===== src/rtl/reverb_mix_n_pkg.sv =====
// Shared definitions for the reverb wet/dry mixer: FSM encoding,
// APB register offsets and CTRL/STATUS bit positions.
package reverb_mix_n_pkg;

  typedef enum logic [2:0] {
    ST_IDLE,
    ST_SUM,
    ST_MUL,
    ST_SAT,
    ST_OUT
  } state_t;

  localparam logic [7:0] ADDR_CTRL   = 8'h00;
  localparam logic [7:0] ADDR_STATUS = 8'h04;
  localparam logic [7:0] ADDR_WET    = 8'h10;
  localparam logic [7:0] ADDR_DRY    = 8'h30;

  localparam int CTRL_EN_BIT = 0;
  localparam int CTRL_SC_BIT = 1;
  localparam int ST_CH_LSB   = 0;
  localparam int ST_FERR_BIT = 8;
  localparam int ST_SAT_LSB  = 16;

endpackage


===== src/rtl/reverb_mix_sat.sv =====
// Arithmetic right shift of a wide product followed by a symmetric clip
// to OUT_W signed bits; o_clip flags that the clip was applied.
module reverb_mix_sat #(
  parameter int IN_W  = 50,
  parameter int SHIFT = 23,
  parameter int OUT_W = 24
) (
  input  logic signed [IN_W-1:0]  i_p,
  output logic signed [OUT_W-1:0] o_y,
  output logic                    o_clip
);

  logic signed [IN_W-1:0] w_sh;
  logic                   w_hi;
  logic                   w_lo;

  assign w_sh = i_p >>> SHIFT;
  // In range only when every bit above the kept field matches the sign.
  assign w_hi = !w_sh[IN_W-1] && (|w_sh[IN_W-2:OUT_W-1]);
  assign w_lo =  w_sh[IN_W-1] && !(&w_sh[IN_W-2:OUT_W-1]);
  assign o_clip = w_hi || w_lo;

  always_comb begin
    o_y = w_sh[OUT_W-1:0];
    if (w_hi)      o_y = {1'b0, {(OUT_W-1){1'b1}}};
    else if (w_lo) o_y = {1'b1, {(OUT_W-1){1'b0}}};
  end

endmodule


===== src/rtl/reverb_mix_n.sv =====
// Per-channel reverb mixer: y = ((early+late)/2)*wet[ch] + in*dry[ch],
// one beat in flight, AXI-Stream in/out, APB control and status.
module reverb_mix_n
  import reverb_mix_n_pkg::*;
#(
  parameter int DATA_W    = 24,
  parameter int CHANNELS  = 2,
  parameter int SAT_CNT_W = 16
) (
  input  logic              clk,
  input  logic              rst,
  input  logic [DATA_W-1:0] s_axis_tdata,
  input  logic [DATA_W-1:0] s_axis_tdata_early,
  input  logic [DATA_W-1:0] s_axis_tdata_input,
  input  logic              s_axis_tvalid,
  input  logic              s_axis_tlast,
  output logic              s_axis_tready,
  output logic [DATA_W-1:0] m_axis_tdata,
  output logic              m_axis_tvalid,
  output logic              m_axis_tlast,
  input  logic              m_axis_tready,
  input  logic [31:0]       s_apb_paddr,
  input  logic              s_apb_psel,
  input  logic              s_apb_penable,
  input  logic              s_apb_pwrite,
  input  logic [31:0]       s_apb_pwdata,
  output logic              s_apb_pready,
  output logic [31:0]       s_apb_prdata,
  output logic              s_apb_pslverr
);

  localparam int P_W = 2*DATA_W + 2;
  localparam logic [DATA_W-1:0] GAIN_HALF = DATA_W'(1) << (DATA_W-2);

  state_t                    r_state, w_next;
  logic                      r_en, r_sc, r_ferr;
  logic [3:0]                r_ch;
  logic [SAT_CNT_W-1:0]      r_sat;
  logic signed [DATA_W-1:0]  r_wet [CHANNELS];
  logic signed [DATA_W-1:0]  r_dry [CHANNELS];
  logic                      r_m_tvalid, r_m_tlast;
  logic [DATA_W-1:0]         r_m_tdata;

  logic signed [DATA_W-1:0]  r_early_p0, r_late_p0, r_in_p0;
  logic                      r_last_p0, r_byp_p0;
  logic [3:0]                r_bch_p0;
  logic signed [DATA_W:0]    r_s_p1;
  logic signed [P_W-1:0]     r_p_p2;

  logic                      w_accept, w_wr, w_map, w_ch_last, w_clip;
  logic [7:0]                w_off;
  logic [31:0]               w_rdata;
  logic [15:0]               w_sat16;
  logic signed [DATA_W-1:0]  w_wet_sel, w_dry_sel, w_y;
  logic signed [DATA_W:0]    w_shalf;
  logic signed [P_W-1:0]     w_p;
  logic                      w_unused;

  assign w_accept  = s_axis_tready && s_axis_tvalid;
  assign w_ch_last = (r_ch == 4'(CHANNELS-1));
  assign w_off     = s_apb_paddr[7:0];
  assign w_wr      = s_apb_psel && s_apb_penable && s_apb_pwrite;
  assign w_unused  = ^s_apb_pwdata;

  generate
    if (SAT_CNT_W >= 16) begin : g_sat_trunc
      assign w_sat16 = r_sat[15:0];
    end else begin : g_sat_ext
      assign w_sat16 = {{(16-SAT_CNT_W){1'b0}}, r_sat};
    end
  endgenerate

  always_ff @(posedge clk or posedge rst) begin
    if (rst) r_state <= ST_IDLE;
    else     r_state <= w_next;
  end

  always_comb begin
    w_next = r_state;
    if (r_sc) begin
      w_next = ST_IDLE;
    end else begin
      case (r_state)
        ST_IDLE: if (s_axis_tvalid) w_next = ST_SUM;
        ST_SUM:  w_next = ST_MUL;
        ST_MUL:  w_next = ST_SAT;
        ST_SAT:  w_next = ST_OUT;
        ST_OUT:  if (r_m_tvalid && m_axis_tready) w_next = ST_IDLE;
        default: w_next = ST_IDLE;
      endcase
    end
  end

  // A pending soft clear blocks new beats so none is silently dropped.
  always_comb begin
    s_axis_tready = (r_state == ST_IDLE) && !r_sc;
  end

  // Capture stage and arithmetic pipeline
  always_ff @(posedge clk) begin
    if (w_accept) begin
      r_late_p0  <= s_axis_tdata;
      r_early_p0 <= s_axis_tdata_early;
      r_in_p0    <= s_axis_tdata_input;
      r_last_p0  <= s_axis_tlast;
      r_bch_p0   <= r_ch;
      r_byp_p0   <= !r_en;
    end
    if (r_state == ST_SUM) r_s_p1 <= (DATA_W+1)'(r_early_p0) + (DATA_W+1)'(r_late_p0);
    if (r_state == ST_MUL) r_p_p2 <= w_p;
  end

  assign w_shalf = r_s_p1 >>> 1;
  assign w_p = P_W'(w_shalf) * P_W'(w_wet_sel) + P_W'(r_in_p0) * P_W'(w_dry_sel);

  reverb_mix_sat #(.IN_W(P_W), .SHIFT(DATA_W-1), .OUT_W(DATA_W)) u_sat (
    .i_p    (r_p_p2),
    .o_y    (w_y),
    .o_clip (w_clip)
  );

  always_comb begin
    w_rdata   = '0;
    w_map     = 1'b0;
    w_wet_sel = '0;
    w_dry_sel = '0;
    if (s_apb_paddr[31:8] == 24'd0) begin
      if (w_off == ADDR_CTRL) begin
        w_map = 1'b1;
        w_rdata[CTRL_EN_BIT] = r_en;
        w_rdata[CTRL_SC_BIT] = r_sc;
      end
      if (w_off == ADDR_STATUS) begin
        w_map = 1'b1;
        w_rdata[ST_CH_LSB +: 4]   = r_ch;
        w_rdata[ST_FERR_BIT]      = r_ferr;
        w_rdata[ST_SAT_LSB +: 16] = w_sat16;
      end
      for (int k = 0; k < CHANNELS; k++) begin
        if (w_off == ADDR_WET + 8'(4*k)) begin
          w_map   = 1'b1;
          w_rdata = 32'(r_wet[k]);
        end
        if (w_off == ADDR_DRY + 8'(4*k)) begin
          w_map   = 1'b1;
          w_rdata = 32'(r_dry[k]);
        end
      end
    end
    for (int k = 0; k < CHANNELS; k++) begin
      if (r_bch_p0 == 4'(k)) begin
        w_wet_sel = r_wet[k];
        w_dry_sel = r_dry[k];
      end
    end
  end

  always_ff @(posedge clk or posedge rst) begin
    if (rst) begin
      r_en       <= 1'b0;
      r_sc       <= 1'b0;
      r_ch       <= '0;
      r_ferr     <= 1'b0;
      r_sat      <= '0;
      r_m_tvalid <= 1'b0;
      r_m_tdata  <= '0;
      r_m_tlast  <= 1'b0;
      for (int k = 0; k < CHANNELS; k++) begin
        r_wet[k] <= GAIN_HALF;
        r_dry[k] <= GAIN_HALF;
      end
    end else begin
      if (r_sc) begin
        r_sc       <= 1'b0;
        r_ch       <= '0;
        r_ferr     <= 1'b0;
        r_sat      <= '0;
        r_m_tvalid <= 1'b0;
      end else begin
        if (w_accept) begin
          r_ch <= (s_axis_tlast || w_ch_last) ? 4'd0 : r_ch + 4'd1;
          if (s_axis_tlast != w_ch_last) r_ferr <= 1'b1;
        end
        if (r_state == ST_SAT) begin
          r_m_tdata <= r_byp_p0 ? r_in_p0 : w_y;
          r_m_tlast <= r_last_p0;
          if (!r_byp_p0 && w_clip && (r_sat != {SAT_CNT_W{1'b1}})) r_sat <= r_sat + 1'b1;
        end
        if (r_state == ST_OUT) r_m_tvalid <= !(r_m_tvalid && m_axis_tready);
      end
      if (w_wr && s_apb_paddr[31:8] == 24'd0) begin
        if (w_off == ADDR_CTRL) begin
          r_en <= s_apb_pwdata[CTRL_EN_BIT];
          r_sc <= s_apb_pwdata[CTRL_SC_BIT];
        end
        for (int k = 0; k < CHANNELS; k++) begin
          if (w_off == ADDR_WET + 8'(4*k)) r_wet[k] <= s_apb_pwdata[DATA_W-1:0];
          if (w_off == ADDR_DRY + 8'(4*k)) r_dry[k] <= s_apb_pwdata[DATA_W-1:0];
        end
      end
    end
  end

  assign m_axis_tdata  = r_m_tdata;
  assign m_axis_tvalid = r_m_tvalid;
  assign m_axis_tlast  = r_m_tlast;
  assign s_apb_pready  = 1'b1;
  assign s_apb_prdata  = w_rdata;
  assign s_apb_pslverr = s_apb_psel && !w_map;

endmodule


===== config.mk =====
export PLATFORM = ihp-sg13g2
export DESIGN_NAME = reverb_mix_n
export DESIGN_NICKNAME = d
export VERILOG_FILES = /design/src/rtl/reverb_mix_n_pkg.sv /design/src/rtl/reverb_mix_sat.sv /design/src/rtl/reverb_mix_n.sv
export SDC_FILE = /design/constraint.sdc
export NUM_CORES = 2
export LEC_CHECK = 0
export BUFFER_PORTS_ARGS = -buffer_cell sg13g2_buf_2
export CORE_ASPECT_RATIO = 0.8
export CORE_MARGIN = 20
export CORE_UTILIZATION = 30
export CTS_CLUSTER_SIZE = 5
export DETAILED_ROUTE_END_ITERATION = 8
export GPL_TIMING_DRIVEN = 1
export HOLD_SLACK_MARGIN = 0.05
export PLACE_DENSITY = 0.47
export RECOVER_POWER = 25
export SYNTH_ARGS = -nofsm -noshare
export SYNTH_HDL_FRONTEND = slang
export SYNTH_HIERARCHICAL = 1
export SYNTH_SLANG_ARGS = --single-unit

===== constraint.sdc =====
create_clock -name clk -period 10.1 [get_ports clk]
set_input_delay 1.515 -clock clk [delete_from_list [all_inputs] [get_ports clk]]
set_output_delay 1.515 -clock clk [all_outputs]
set_load 0.02 [all_outputs]

==> results_dict.tcl <==
set metrics [dict create \
    status "complete, no violations" \
    cap_violations 0 \
    holdBufCountCts 0 \
    via_per_inst 6.34 \
    maxSlewViolCount 0 \
    drv_fanout 0 \
    drc 0 \
    cp.required_ps 10300 \
    power.leakage_nw 21000 \
    io_buffers 195 \
    root_buffer "buf_16" \
    path_max_fanout 8 \
    setup_viol 0 \
    peakVddDrop_v 0.00513 \
    grt_util_all_layers 0.0902 \
    num_io_pins 205 \
    via_count 76250 \
    finalHoldViolations 0 \
    clockPowerShare 0.173 \
    hold_class "flip-flop to flip-flop" \
    final_net_count 12166 \
    netlist_area_um2 141000 \
    area_growth_pct -4.08 \
    yosysWarnings 4 \
    r2r_slack_ps 1420 \
    start_util 0.302 \
    whs_path_depth 2 \
    postSynthCellCount 12735 \
    drt_first_iter_violations 3491 \
    grt_pass1_vias 75994 \
    cts_tree "built" \
    cp.arrival_ps 8880 \
    start_kind "flip-flop" \
    max_slew_margin 0.647 \
    grt_pass1_wl_um 550000 \
    coreArea_um2 465000 \
    fmax_ghz 0.115 \
    hpwl_um 329000 \
    grt_max_degree 9 \
    p_sw_frac 0.464 \
    pwr-share-seq 0.269 \
    comb_power_share 0.558 \
    tns_ps 0 \
    cts_buffer_depth 3 \
    avgRoutedWirePerCell_um 31.7 \
    htree_levels 3 \
    gr-total-overflow 0 \
    antenna_found_initial 3 \
    taps 0 \
    first_pass_iters 6 \
    grt_busiest_layer "Metal3" \
    rsz0062_at_grt "false" \
    post_cts_resized 0 \
    power.switching_mw 3.82 \
    grt_use_metal3 0.192 \
    holdCritStartpoint "r_ferr" \
    totalWireLength_um 381000 \
    die_h_um 652 \
    syn_avg_cell_area_um2 11.0 \
    crit_top_cell "o21ai_1" \
    skew_ps 38.1 \
    cts_inserted_buffers 65 \
    clk_latency_ps 340 \
    die_area_um2 525000 \
    cts_sinks 276 \
    cp_slowest_cell "nor3_2" \
    end_kind "flip-flop" \
    rr_worst_depth 50 \
    power.density_nw_per_um2 61.0 \
    layout-drive-gt1-share 0.0241 \
    die_w_um 805 \
    cpPeakStageDelay_ps 500 \
    worstReg2RegEnd "r_p_p2[48]" \
    internal_power_mw 4.38 \
    post_cts.repair.setup_buffers 0 \
    grtUsagemetal4 0.000833 \
    tightest_slew_ps 884 \
    layout_common_cells "xnor2_1, nand2_1, o21ai_1" \
    layout.cells.most_common "xnor2_1" \
    fin_util 0.290 \
    fp-row-count 161 \
    grt_use_metal2 0.164 \
    hold_end "r_ferr" \
    dp.cells 11955 \
    cts.clk_slew.worst_paths_ps 20 \
    layout.cells.non_filler 12023 \
    worstSetupPathType "flip-flop to flip-flop" \
    antenna_left 0 \
    gp_congestion 0.522 \
    min_period_ps 8680 \
    crit-reg2reg-launch "r_bch_p0[1]" \
    fin_crit_sh 0.859 \
]
==> worst max-delay path by stage <==
stage | from | endpoint | slack [ps] | cells after the start
final | r_bch_p0[1] | r_p_p2[48] | 1420 | 50
after detailed placement | r_bch_p0[0] | r_p_p2[48] | 1380 | 49
after global placement | r_bch_p0[1] | r_p_p2[48] | 1360 | 51
after floorplan | r_bch_p0[0] | r_p_p2[48] | 3780 | 62
after global routing | r_bch_p0[1] | r_p_p2[48] | 540 | 51
after CTS | r_bch_p0[0] | r_p_p2[48] | 1410 | 49
==> power groups by stage <==
stage	clock network (mW)	registers [mW]	logic (mW)
after floorplan	0	2.03	3.87
after global placement	0	2.24	4.61
after detailed placement	0	2.24	4.60
after CTS	1.42	2.23	4.62
after global routing	1.47	2.26	5.11
final	1.42	2.21	4.59
==> worst max-delay path: cells and delay by family, from the launching register on <==
| kind | cells | cell delay, ps |
|---|---|---|
| mux | 1 | 160 |
| xor+xnor | 9 | 1890 |
| simple gates | 9 | 1700 |
| flops | 1 | 190 |
| buf+inv | 5 | 1100 |
| compound gates | 26 | 3510 |
==> stage by stage <==
step	area [um^2]	total power [mW]	hold slack, ps	worst slack, ps
final	135000	8.22	286	1420
after global routing	135000	8.84	293	536
after CTS	135000	8.26	283	1410
after detailed placement	132000	6.84	276	1380
after global placement	132000	6.85	281	1360
after floorplan	141000	5.90	261	3780
==> flip-flops by register name, summed over array words and instances (netlist names) <==
name           count
m_axis_tdata      24
r_en               1
r_p_p2            26
r_ferr             1
r_last_p0          1
r_s_p1            24
r_byp_p0           1
r_ch               4
r_wet             48
r_bch_p0           4
r_sat             16
m_axis_tlast       1
r_in_p0           24
r_late_p0         24
r_early_p0        24
r_dry             48
m_axis_tvalid      1
r_sc               1
r_state            3
==> layer usage <==
metal | routed length, um | share of wire
Metal5 | 957 | 0.0025
Metal4 | 9610 | 0.025
Metal3 | 217000 | 0.57
Metal2 | 154000 | 0.40
==> final cells by class <==
type	instances	area, um^2
tie	129	936
inverter	265	1450
fill	32623	331000
timing repair buffer	881	6720
multi-input combinational	10404	109000
antenna	1	5.44
sequential	276	13500
clock inverter	1	5.44
clock buffer	66	2970
(Power assumes the default switching activity.)
